<file path="src/rtl/mbus_uart_tx_pkg.sv">
// Shared register offsets, status bit positions and FSM state codes for the
// memory-bus UART transmitter.
package mbus_uart_tx_pkg;

    localparam logic [1:0] REG_DR  = 2'd0;
    localparam logic [1:0] REG_SR  = 2'd1;
    localparam logic [1:0] REG_DIV = 2'd2;
    localparam logic [1:0] REG_CR  = 2'd3;

    localparam int SR_TXACT     = 0;
    localparam int SR_FULL      = 1;
    localparam int SR_EMPTY     = 2;
    localparam int SR_OVF       = 3;
    localparam int SR_COUNT_LSB = 8;

    // state    | meaning
    // ST_IDLE  | line high, waiting for enable & queued byte
    // ST_START | start bit (low) on the line
    // ST_DATA  | eight data bits, LSB first
    // ST_STOP  | stop bit (high); may chain straight into the next frame
    typedef enum logic [1:0] {
        ST_IDLE  = 2'd0,
        ST_START = 2'd1,
        ST_DATA  = 2'd2,
        ST_STOP  = 2'd3
    } uart_state_e;

endpackage

</file>
<file path="src/rtl/mbus_uart_tx_sync_fifo.sv">
// Show-ahead synchronous FIFO; a push into a full FIFO is accepted only when
// a pop happens in the same cycle.
module sync_fifo #(
    parameter int DW = 8,
    parameter int AW = 2
) (
    input  logic          clk_i,
    input  logic          rst_n_i,
    input  logic          push_i,
    input  logic          pop_i,
    input  logic [DW-1:0] wdata_i,
    output logic [DW-1:0] rdata_o,
    output logic          full_o,
    output logic          empty_o,
    output logic [AW:0]   count_o
);
    localparam int DEPTH = 1 << AW;

    logic [DW-1:0] mem_q [DEPTH];
    logic [AW-1:0] wr_ptr_q;
    logic [AW-1:0] rd_ptr_q;
    logic [AW:0]   count_q;
    logic          do_push;
    logic          do_pop;

    assign empty_o = (count_q == '0);
    assign full_o  = (count_q == (AW+1)'(DEPTH));
    assign do_pop  = pop_i & ~empty_o;
    assign do_push = push_i & (~full_o | do_pop);
    assign rdata_o = mem_q[rd_ptr_q];
    assign count_o = count_q;

    always_ff @(posedge clk_i or negedge rst_n_i) begin
        if (!rst_n_i) begin
            wr_ptr_q <= '0;
            rd_ptr_q <= '0;
            count_q  <= '0;
        end else begin
            if (do_push) wr_ptr_q <= wr_ptr_q + 1'b1;
            if (do_pop)  rd_ptr_q <= rd_ptr_q + 1'b1;
            case ({do_push, do_pop})
                2'b10:   count_q <= count_q + 1'b1;
                2'b01:   count_q <= count_q - 1'b1;
                default: count_q <= count_q;
            endcase
        end
    end

    // Storage needs no reset: only entries below count are ever read.
    always_ff @(posedge clk_i) begin
        if (do_push) mem_q[wr_ptr_q] <= wdata_i;
    end

endmodule

</file>
<file path="src/rtl/mbus_uart_tx.sv">
// Memory-bus UART transmitter: CPU-written bytes are queued and shifted out
// as 8N1 frames on txd, one bit per DIV+1 clocks.
module mbus_uart_tx
    import mbus_uart_tx_pkg::*;
#(
    parameter int          WIDTH       = 32,
    parameter int          FIFO_AW     = 2,
    parameter logic [15:0] DEFAULT_DIV = 16'd433
) (
    input  logic             clk,
    input  logic             reset,
    input  logic             cs,
    input  logic             wen,
    input  logic [1:0]       addr,
    input  logic [WIDTH-1:0] din,
    output logic [WIDTH-1:0] dout,
    output logic             txd,
    output logic             busy
);
    uart_state_e      state_q;
    logic [15:0]      cnt_q;
    logic [15:0]      div_q;
    logic [2:0]       bitcnt_q;
    logic [7:0]       shreg_q;
    logic             txd_q;
    logic             enable_q;
    logic             ovf_q;
    logic             ovf_d;

    logic             wr_en;
    logic             push;
    logic             pop;
    logic             txact;
    logic             bit_end;
    logic [7:0]       fifo_rdata;
    logic             fifo_full;
    logic             fifo_empty;
    logic [FIFO_AW:0] fifo_count;
    logic             unused_din;

    assign wr_en      = cs & wen;
    assign push       = wr_en & (addr == REG_DR);
    assign txact      = (state_q != ST_IDLE);
    assign bit_end    = (cnt_q == 16'd0);
    assign pop        = enable_q & ~fifo_empty &
                        ((state_q == ST_IDLE) | ((state_q == ST_STOP) & bit_end));
    assign txd        = txd_q;
    assign busy       = txact | ~fifo_empty;
    assign unused_din = ^din[WIDTH-1:16];

    sync_fifo #(.DW(8), .AW(FIFO_AW)) u_fifo (
        .clk_i   (clk),
        .rst_n_i (reset),
        .push_i  (push),
        .pop_i   (pop),
        .wdata_i (din[7:0]),
        .rdata_o (fifo_rdata),
        .full_o  (fifo_full),
        .empty_o (fifo_empty),
        .count_o (fifo_count)
    );

    // A dropped push outranks a same-cycle clear so an overflow is never lost.
    always_comb begin
        ovf_d = ovf_q;
        if (wr_en && addr == REG_SR && din[SR_OVF]) ovf_d = 1'b0;
        if (push && fifo_full && !pop)              ovf_d = 1'b1;
    end

    always_ff @(posedge clk or negedge reset) begin
        if (!reset) begin
            div_q    <= DEFAULT_DIV;
            enable_q <= 1'b1;
            ovf_q    <= 1'b0;
        end else begin
            ovf_q <= ovf_d;
            if (wr_en && addr == REG_DIV) div_q    <= din[15:0];
            if (wr_en && addr == REG_CR)  enable_q <= din[0];
        end
    end

    always_ff @(posedge clk or negedge reset) begin
        if (!reset) begin
            state_q  <= ST_IDLE;
            cnt_q    <= 16'd0;
            bitcnt_q <= 3'd0;
            shreg_q  <= 8'd0;
            txd_q    <= 1'b1;
        end else begin
            case (state_q)
                ST_IDLE: begin
                    if (pop) begin
                        shreg_q <= fifo_rdata;
                        txd_q   <= 1'b0;
                        cnt_q   <= div_q;
                        state_q <= ST_START;
                    end
                end
                ST_START: begin
                    if (bit_end) begin
                        txd_q    <= shreg_q[0];
                        shreg_q  <= {1'b0, shreg_q[7:1]};
                        bitcnt_q <= 3'd0;
                        cnt_q    <= div_q;
                        state_q  <= ST_DATA;
                    end else begin
                        cnt_q <= cnt_q - 16'd1;
                    end
                end
                ST_DATA: begin
                    if (bit_end) begin
                        cnt_q <= div_q;
                        if (bitcnt_q == 3'd7) begin
                            txd_q   <= 1'b1;
                            state_q <= ST_STOP;
                        end else begin
                            txd_q    <= shreg_q[0];
                            shreg_q  <= {1'b0, shreg_q[7:1]};
                            bitcnt_q <= bitcnt_q + 3'd1;
                        end
                    end else begin
                        cnt_q <= cnt_q - 16'd1;
                    end
                end
                ST_STOP: begin
                    if (bit_end) begin
                        if (pop) begin
                            shreg_q <= fifo_rdata;
                            txd_q   <= 1'b0;
                            cnt_q   <= div_q;
                            state_q <= ST_START;
                        end else begin
                            state_q <= ST_IDLE;
                        end
                    end else begin
                        cnt_q <= cnt_q - 16'd1;
                    end
                end
                default: state_q <= ST_IDLE;
            endcase
        end
    end

    always_comb begin
        dout = '0;
        case (addr)
            REG_SR: begin
                dout[SR_COUNT_LSB +: FIFO_AW+1] = fifo_count;
                dout[SR_OVF]   = ovf_q;
                dout[SR_EMPTY] = fifo_empty;
                dout[SR_FULL]  = fifo_full;
                dout[SR_TXACT] = txact;
            end
            REG_DIV: dout[15:0] = div_q;
            REG_CR:  dout[0]    = enable_q;
            default: dout = '0;
        endcase
    end

endmodule

</file>
<file path="config.mk">
export PLATFORM = asap7
export DESIGN_NAME = mbus_uart_tx
export DESIGN_NICKNAME = d
export VERILOG_FILES = /design/src/rtl/mbus_uart_tx_pkg.sv /design/src/rtl/mbus_uart_tx_sync_fifo.sv /design/src/rtl/mbus_uart_tx.sv
export SDC_FILE = /design/constraint.sdc
export NUM_CORES = 1
export LEC_CHECK = 0
export BUFFER_PORTS_ARGS = -buffer_cell BUFx3_ASAP7_75t_R
export CAP_MARGIN = 20
export CORE_MARGIN = 1
export CORE_UTILIZATION = 30
export CORNER = TC
export DETAILED_ROUTE_END_ITERATION = 12
export HOLD_SLACK_MARGIN = 5.0
export PLACE_DENSITY_LB_ADDON = 0.2
export SETUP_SLACK_MARGIN = 2.0
export SLEW_MARGIN = 20
export SYNTH_ARGS = -nofsm -noshare
export SYNTH_HDL_FRONTEND = slang
export SYNTH_SLANG_ARGS = --single-unit
</file>
<file path="constraint.sdc">
# times in ps, capacitances in fF
create_clock -name clk -period 270 [get_ports clk]
set_input_delay 54 -clock clk [delete_from_list [all_inputs] [get_ports clk]]
set_output_delay 54 -clock clk [all_outputs]
set_load 1 [all_outputs]
</file>
==> results of run 1 <==
==> layout make-up <==
cell class,count,area [um2]
fillers,1116,139
multi-input cells,320,36.0
flip-flops and latches,87,30.2
repair buffers,159,15.9
well taps,112,3.27
tie cells,71,3.11
inverters,63,2.78
clock buffers,10,1.12
clock inverters,6,1.04
==> layer usage <==
metal,wire [um],part of all wire,up-vias,track usage
M5,57,0.032,0,0.0225
M3,843,0.48,270,0.140
M1,-,-,2088,-
M7,0,0,-,0
M6,0,0,0,0
M2,760,0.43,3074,0.178
M4,106,0.060,55,0.0118
==> report_power, final <==
group	switching, mW	internal, mW
Combinational	0.607	0.730
Clock	0.153	0.0902
Sequential	0.116	0.593
==> cells in the mapped netlist, types with 4 or more instances <==
cell type / number / area, um2
DFFHQNx1: 32 / 9.33
AO222x2: 5 / 0.875
DFFASRHQNx1: 55 / 20.8
OA31x2: 7 / 1.53
NOR2x1: 22 / 1.92
INVx1: 63 / 2.76
AND2x2: 20 / 1.75
AO221x1: 11 / 1.60
BUFx2: 32 / 2.33
NAND2x1: 36 / 3.15
XNOR2x2: 6 / 0.962
BUFx3: 4 / 0.350
OAI21x1: 15 / 1.75
OA21x2: 5 / 0.510
AO21x1: 44 / 3.85
AOI21x1: 30 / 3.50
OAI22x1: 7 / 1.02
AND3x1: 26 / 2.27
OA211x2: 27 / 3.15
AO21x2: 19 / 1.94
OR3x1: 9 / 0.787
AND4x1: 5 / 0.510
==> sequential cells by signal, summed over array words and instances, names as in the netlist, 2 cells and up <==
register         cells
u_fifo.mem_q        32
cnt_q               16
div_q               16
shreg_q              8
bitcnt_q             3
u_fifo.count_o       3
state_q              2
u_fifo.rd_ptr_q      2
u_fifo.wr_ptr_q      2
==> cells in the final DEF, fill, tap and decap left out, types with 3 or more instances in the layout <==
cell type,netlist,routed
AND2x2,20,18
AND2x4,2,4
AND3x1,26,25
AND4x1,5,3
AO21x1,44,44
AO21x2,19,19
AO221x1,11,11
AO222x2,5,5
AO22x2,0,3
AOI21x1,30,30
BUFx2,32,16
BUFx3,4,109
BUFx4,0,9
BUFx6f,2,32
DFFASRHQNx1,55,55
DFFHQNx1,32,32
INVx1,63,61
NAND2x1,36,31
NAND2x2,1,7
NOR2x1,22,22
OA211x2,27,27
OA21x2,5,5
OA31x2,7,7
OAI21x1,15,16
OAI22x1,7,7
OR3x1,9,9
TIEHIx1,1,55
TIELOx1,1,16
XNOR2x2,6,6
==> how the worst max path moves through the flow <==
stage,startpoint,end,slack [ps]
floorplan,cnt_q[0],cnt_q[10],-36
global placement,cnt_q[9],u_fifo.mem_q[2][2],-30
detailed placement,cnt_q[9],shreg_q[2],-35
CTS,u_fifo.count_o[0],dout[2],-36
global route,u_fifo.count_o[0],dout[1],-47
finish,u_fifo.count_o[0],dout[1],-38
==> critical path: cells and delay by family (launching register included) <==
family | cells | cell delay [ps]
DFF | 1 | 72
and+or+nand+nor | 2 | 34
AOI/OAI and AO/OA | 1 | 15
buffers and inverters | 3 | 65
==> cell families (layout without fill, tap and decap cells) <==
| family | count (synthesis) | after routing | share of synthesized area |
|---|---|---|---|
| AOI/OAI and AO/OA | 177 | 179 | 0.291 |
| xor gates and xnor gates | 8 | 8 | 0.0182 |
| buffers and inverters | 106 | 238 | 0.0946 |
| DFF | 87 | 87 | 0.423 |
| other | 2 | 71 | 0.00123 |
| and+or+nand+nor | 131 | 133 | 0.172 |
==> what timing repair did <==
item	4_1_cts	5_1_grt
gates resized for setup	43	15
gates cloned	8	0
hold buffers	11	5
pin swaps	25	16
setup buffers	27	14
endpoints found under the setup margin	74	84
endpoints found under the hold margin	32	7
==> per-stage QoR <==
stage	utilization	worst slack (ps)	total power, mW
after floorplan	-	-36.1	1.62
after global placement	0.359	-29.5	1.85
after detailed placement	0.359	-34.8	1.86
after CTS	0.393	-36.2	2.26
after global routing	0.401	-47.5	2.38
final	0.401	-38.4	2.29
==> summary.md, run 1 <==
| Metric | Value |
|---|---|
| CTS tree | `done` |
| Worst r2r src | `u_fifo.count_o[0]` |
| Residual DRC | `0` |
| Clock sink count | `87` |
| FF-to-FF End | `u_fifo.mem_q[2][5]` |
| Yosys cell types | `43` |
| Max Slew Vio Count | `0` |
| Final WS setup | `-38.4 ps` |
| Routability cong. | `0.567` |
| Power per cell area | `24500 mW/mm2` |
| Slowest CP cell | `DFFASRHQNx1` |
| CP most frequent cell | `BUFx6f` |
| Share of layout cells above drive strength 1 | `0.408` |
| Cts bufs inserted | `9` |
| Initial Util | `0.307` |
| IO Port Bufs | `39` |
| I/O Pins | `72` |
| Nets | `749` |
| Syn Inst Count | `511` |
| Seq/Total Area, Yosys | `0.423` |
| Ant diodes | `0` |
| Crit-path cells | `BUFx6f > NAND2x2 > OR2x2 > BUFx6f > OAI22x1 > BUFx3` |
| Post-route insts no fill | `828` |
| GRT Resource Usage Total | `0.0720` |
| Number of global-route vias before repair | `5061` |
| Failing checks | `negative setup slack` |
| Setup TNS | `-1576 ps` |
| Total gr overflow | `0` |
| Total Wirelength | `1770 um` |
| Dpl cells | `751` |
| Initial DRC Count | `114` |
| Hold path depth | `2` |
| Synthesized area per cell | `0.140 um2` |
| Vias per cell | `6.63` |
| Final setup viols | `76` |
| Worst Reg-to-Reg Cells | `8` |
| Flops & latches, synth | `87` |
| Post-route ant nets | `0` |
| Placement Cell Area | `83.5 um2` |
| CP peak stage delay | `72 ps` |
| Crit path required time | `216 ps` |
| First-pass GRT wire length | `2740 um` |
| Max_cap viols | `0` |
| Core area | `233 um2` |
| Min-delay worst type | `in -> reg` |
| WL/cell | `2.14 um` |
| Top FF cell, synth | `DFFASRHQNx1` |
| Die height | `17.4 um` |
| Pre-antenna DRT Iters | `4` |
| Fin. Hold Viols | `0` |
| Crit end category | `primary output` |
| FMAX | `3.24 GHz` |
| Ys async rst share | `0.632` |
| Via count | `5487` |
| Final period utilization | `1.14` |
| Die width | `17.4 um` |
| Worst Hold End | `enable_q` |
| Worst slew pin tran | `121 ps` |
| Clk Latency, worst-skew pair | `69 ps` |
| Max Clock Skew | `6.61 ps` |
| H-tree depth | `3` |
| Worst Setup Start Kind | `flop` |
| Worst hold slack | `11.8 ps` |
| Reg2Reg Setup Slack | `-30 ps` |
| LEAKAGE | `76.1 nW` |
| Worst vdd rail ir drop | `5670 uV` |
| Run status | `finished, violations left` |
| CTS max path bufs | `2` |
| Arr. time, crit path | `254 ps` |
| Row count | `56` |
| Synthesis Warnings | `1` |
| Post-Syn Area | `71.4 um2` |
| Crit-path max FO | `2` |
| RSZ-0062 raised after global routing | `true` |
| Slew margin rel. | `0.622` |
| Cell area after layout | `93.4 um2` |
| Area growth syn-to-layout | `30.8%` |
| Worst-path clk slew | `30 ps` |
| Total die area | `304 um2` |
| Tmin final | `308 ps` |
| HP Start | `din[0]` |
| CTS root buf | `BUFx4` |
| Largest net degree at the start of global routing | `34` |
| Setup Crit Path Kind | `reg -> out` |
| Post-DP HPWL | `1220 um` |
No activity file was read; power rests on OpenSTA's default activity.
==> run 2: changes to the inputs <==
--- a/config.mk
+++ b/config.mk
@@ -12,7 +12,7 @@
 export CORNER = TC
 export DETAILED_ROUTE_END_ITERATION = 12
 export HOLD_SLACK_MARGIN = 5.0
-export PLACE_DENSITY_LB_ADDON = 0.2
+export REMOVE_ABC_BUFFERS = 1
 export SETUP_SLACK_MARGIN = 2.0
 export SLEW_MARGIN = 20
 export SYNTH_ARGS = -nofsm -noshare
==> run 2 against run 1 <==
The run still ends with negative setup slack unresolved. Worst setup slack improved by 3.3 ps. Design area decreased by 0.37%. Worst hold slack got worse by 0.66 ps. Non-clock buffer count decreased by 5. Global-route usage decreased by 0.51 points. Flip-flop and latch count unchanged.
==> summary.md, run 2 (synthesis results as in run 1) <==
| Metric | Value |
|---|---|
| Max Clock Skew | `4.89 ps (-1.72 ps)` |
| Top reg by flops | `u_fifo.mem_q` |
| CP most frequent cell | `BUFx3` |
| Crit-path cells | `BUFx3 > AND2x4 > BUFx6f > AO21x1 > OAI22x1 > BUFx3` |
| GRT Resource Usage Total | `0.0669 (-0.00506)` |
| Largest net degree at the start of global routing | `35 (+2.9%)` |
| Worst-path clk slew | `26 ps (-4 ps)` |
| Most frequent cells in the layout | `BUFx3 (110), INVx1 (62), DFFASRHQNx1 (55), TIEHIx1 (55), AO21x1 (44)` |
| Sequential Power Share | `0.303 (-0.007)` |
| FMAX | `3.28 GHz (+1.1%)` |
| Cts bufs inserted | `9 (unchanged)` |
| Final WS setup | `-35.1 ps (+3.31 ps)` |
| LEAKAGE | `76.2 nW (+0.13%)` |
| Total gr overflow | `0 (unchanged)` |
| Via count | `5454 (-0.60%)` |
| Slew margin rel. | `0.610 (-0.0117)` |
| Clk Latency, worst-skew pair | `66 ps (-3 ps)` |
| Pre-antenna DRT Iters | `4 (unchanged)` |
| Max reg flops | `32 (unchanged)` |
| Final setup viols | `73 (-3.9%)` |
| Run status | `finished, violations left` |
| Power per cell area | `25200 mW/mm2 (+2.7%)` |
| Fin. Hold Viols | `0 (unchanged)` |
| Max Slew Vio Count | `0 (unchanged)` |
| Residual DRC | `0 (unchanged)` |
| Crit path required time | `216 ps (about the same)` |
| CTS max path bufs | `2 (unchanged)` |
| Post-DP HPWL | `1200 um (-1.8%)` |
| Post-route insts no fill | `823 (-0.60%)` |
| Row count | `56 (unchanged)` |
| Dpl cells | `759 (+1.1%)` |
| Clock sink count | `87 (unchanged)` |
| CP peak stage delay | `67 ps (-5 ps)` |
| Die width | `17.4 um (unchanged)` |
| IO Port Bufs | `39 (unchanged)` |
| Total power | `2.34 mW (+2.3%)` |
| WL/cell | `2.01 um (-5.8%)` |
| Crit-path max FO | `2 (unchanged)` |
| Total die area | `304 um2 (unchanged)` |
| CTS tree | `done` |
| Min-delay worst type | `in -> reg` |
| Number of global-route vias before repair | `5096 (+0.69%)` |
| Max_cap viols | `0 (unchanged)` |
| Largest regs | `u_fifo.mem_q (32), cnt_q (16), div_q (16)` |
| I/O Pins | `72 (unchanged)` |
| Most common cell after layout, fill and taps aside | `BUFx3` |
| First-pass GRT wire length | `2610 um (-4.7%)` |
| Worst Setup Start Kind | `flop` |
| Share of layout cells above drive strength 1 | `0.405 (-0.00276)` |
| Switch Pwr | `853 uW (-2.7%)` |
| Cell family contributing the most delay on the critical path | `flip-flops` |
| Clk pwr share | `0.124 (+0.018)` |
| Routability cong. | `0.563 (-0.78%)` |
| Combinational cell fraction of total power | `0.573 (-0.011)` |
| Slowest CP cell | `DFFASRHQNx1` |
| Buf/Inv on CP | `3 (unchanged)` |
| Post-layout utilization of the core | `0.400 (-0.00150)` |
| Worst slew pin tran | `125 ps (+3.74 ps)` |
| Nets | `744 (-0.67%)` |
| H-tree depth | `3 (unchanged)` |
| Initial Util | `0.307 (unchanged)` |
| Core area | `233 um2 (unchanged)` |
| Sw frac | `0.364 (-0.0185)` |
| Vias per cell | `6.63 (about the same)` |
| Ant diodes | `0 (unchanged)` |
| Failing checks | `negative setup slack` |
| Internal power | `1.49 mW (+5.4%)` |
| Die height | `17.4 um (unchanged)` |
| Arr. time, crit path | `251 ps (-3 ps)` |
| Initial DRC Count | `167 (+46%)` |
| Crit end category | `primary output` |
| Post-route ant nets | `0 (unchanged)` |
| RSZ-0062 raised after global routing | `true` |
| Worst vdd rail ir drop | `6220 uV (+9.7%)` |
| CTS root buf | `BUFx4` |
| Tmin final | `305 ps (-3.31 ps)` |
| Total Wirelength | `1660 um (-6.4%)` |
| Area growth syn-to-layout | `30.3%` |
| Final period utilization | `1.13 (-0.0123)` |
| Setup TNS | `-1654 ps (-78.8 ps)` |
| Setup Crit Path Kind | `reg -> out` |
## run 2: cell count changes in the layout (fill, tap and decap cells not counted), moves of 2 or more
| cell | change |
|---|---|
| INVx2 | -2 |
| BUFx24 | +2 |
| BUFx2 | -4 |
| BUFx4f | +2 |
## run 2: stage by stage
| step | setup WS (ps) | hold slack [ps] | area [um2] |
|---|---|---|---|
| after floorplan | -144 | 27.3 | 70.4 |
| after global placement | -24.0 | 59.9 | 84.0 |
| after detailed placement | -30.1 | 60.6 | 84.0 |
| after CTS | -39.0 | 7.54 | 91.9 |
| after global routing | -46.5 | 6.56 | 93.0 |
| final | -35.1 | 11.2 | 93.0 |
## run 2: path summary, 6_finish.rpt
kind | startpoint | to | slack (ps) | cells past startpoint
min | din[7] | div_q[7] | 11 | 2
max in group asynchronous | reset | cnt_q[13] | 151 | 4
max | state_q[1] | dout[0] | -35 | 6
min reg2reg | bitcnt_q[2] | bitcnt_q[2] | 60 | 1
min in group asynchronous | reset | cnt_q[11] | 23 | 3
max reg2reg | state_q[1] | u_fifo.mem_q[0][2] | -33 | 7
## run 2: per-layer routing
| metal | global-route usage | part of all wire | vias to the layer above | wire (um) |
|---|---|---|---|---|
| M3 | 0.140 | 0.52 | 313 | 858 |
| M5 | 0.0215 | 0.033 | 0 | 54 |
| M6 | 0 | 0 | 0 | 0 |
| M1 | - | - | 2079 | - |
| M2 | 0.152 | 0.38 | 3007 | 626 |
| M7 | 0 | 0 | - | 0 |
| M4 | 0.0110 | 0.069 | 55 | 115 |
## run 2: layout make-up
cell class,count,area (um2)
flip-flops and latches,87,30.2
tie cells,71,3.11
clock inverters,2,0.190
inverters,63,2.78
well taps,112,3.27
multi-input cells,320,36.0
clock buffers,14,2.10
repair buffers,154,15.4
fillers,1089,140
## run 2: timing repair
action | CTS | global route
setup endpoints to repair | 76 | 77
setup buffers | 22 | 10
hold buffers | 9 | 2
resized for setup | 51 | 8
pin swaps | 28 | 18
cloned | 7 | 0
endpoints found under the hold margin | 33 | 3
## run 2: worst reg2reg max path: stages (launching register included)
cell and delay [ps]:
DFFASRHQNx1 67, BUFx3 26, XOR2x2 40, NOR3x2 20, OA221x2 56, BUFx6f 38
AND2x4 27, AO21x2 27
## run 2: power groups by stage
stage | Clock [mW] | Sequential, mW | Combinational, mW
2_1_floorplan | 0 | 0.757 | 0.794
6_report | 0.291 | 0.709 | 1.34
3_5_place_dp | 0 | 0.723 | 1.15
3_3_place_gp | 0 | 0.721 | 1.14
5_1_grt | 0.307 | 0.719 | 1.40
4_1_cts | 0.294 | 0.710 | 1.31
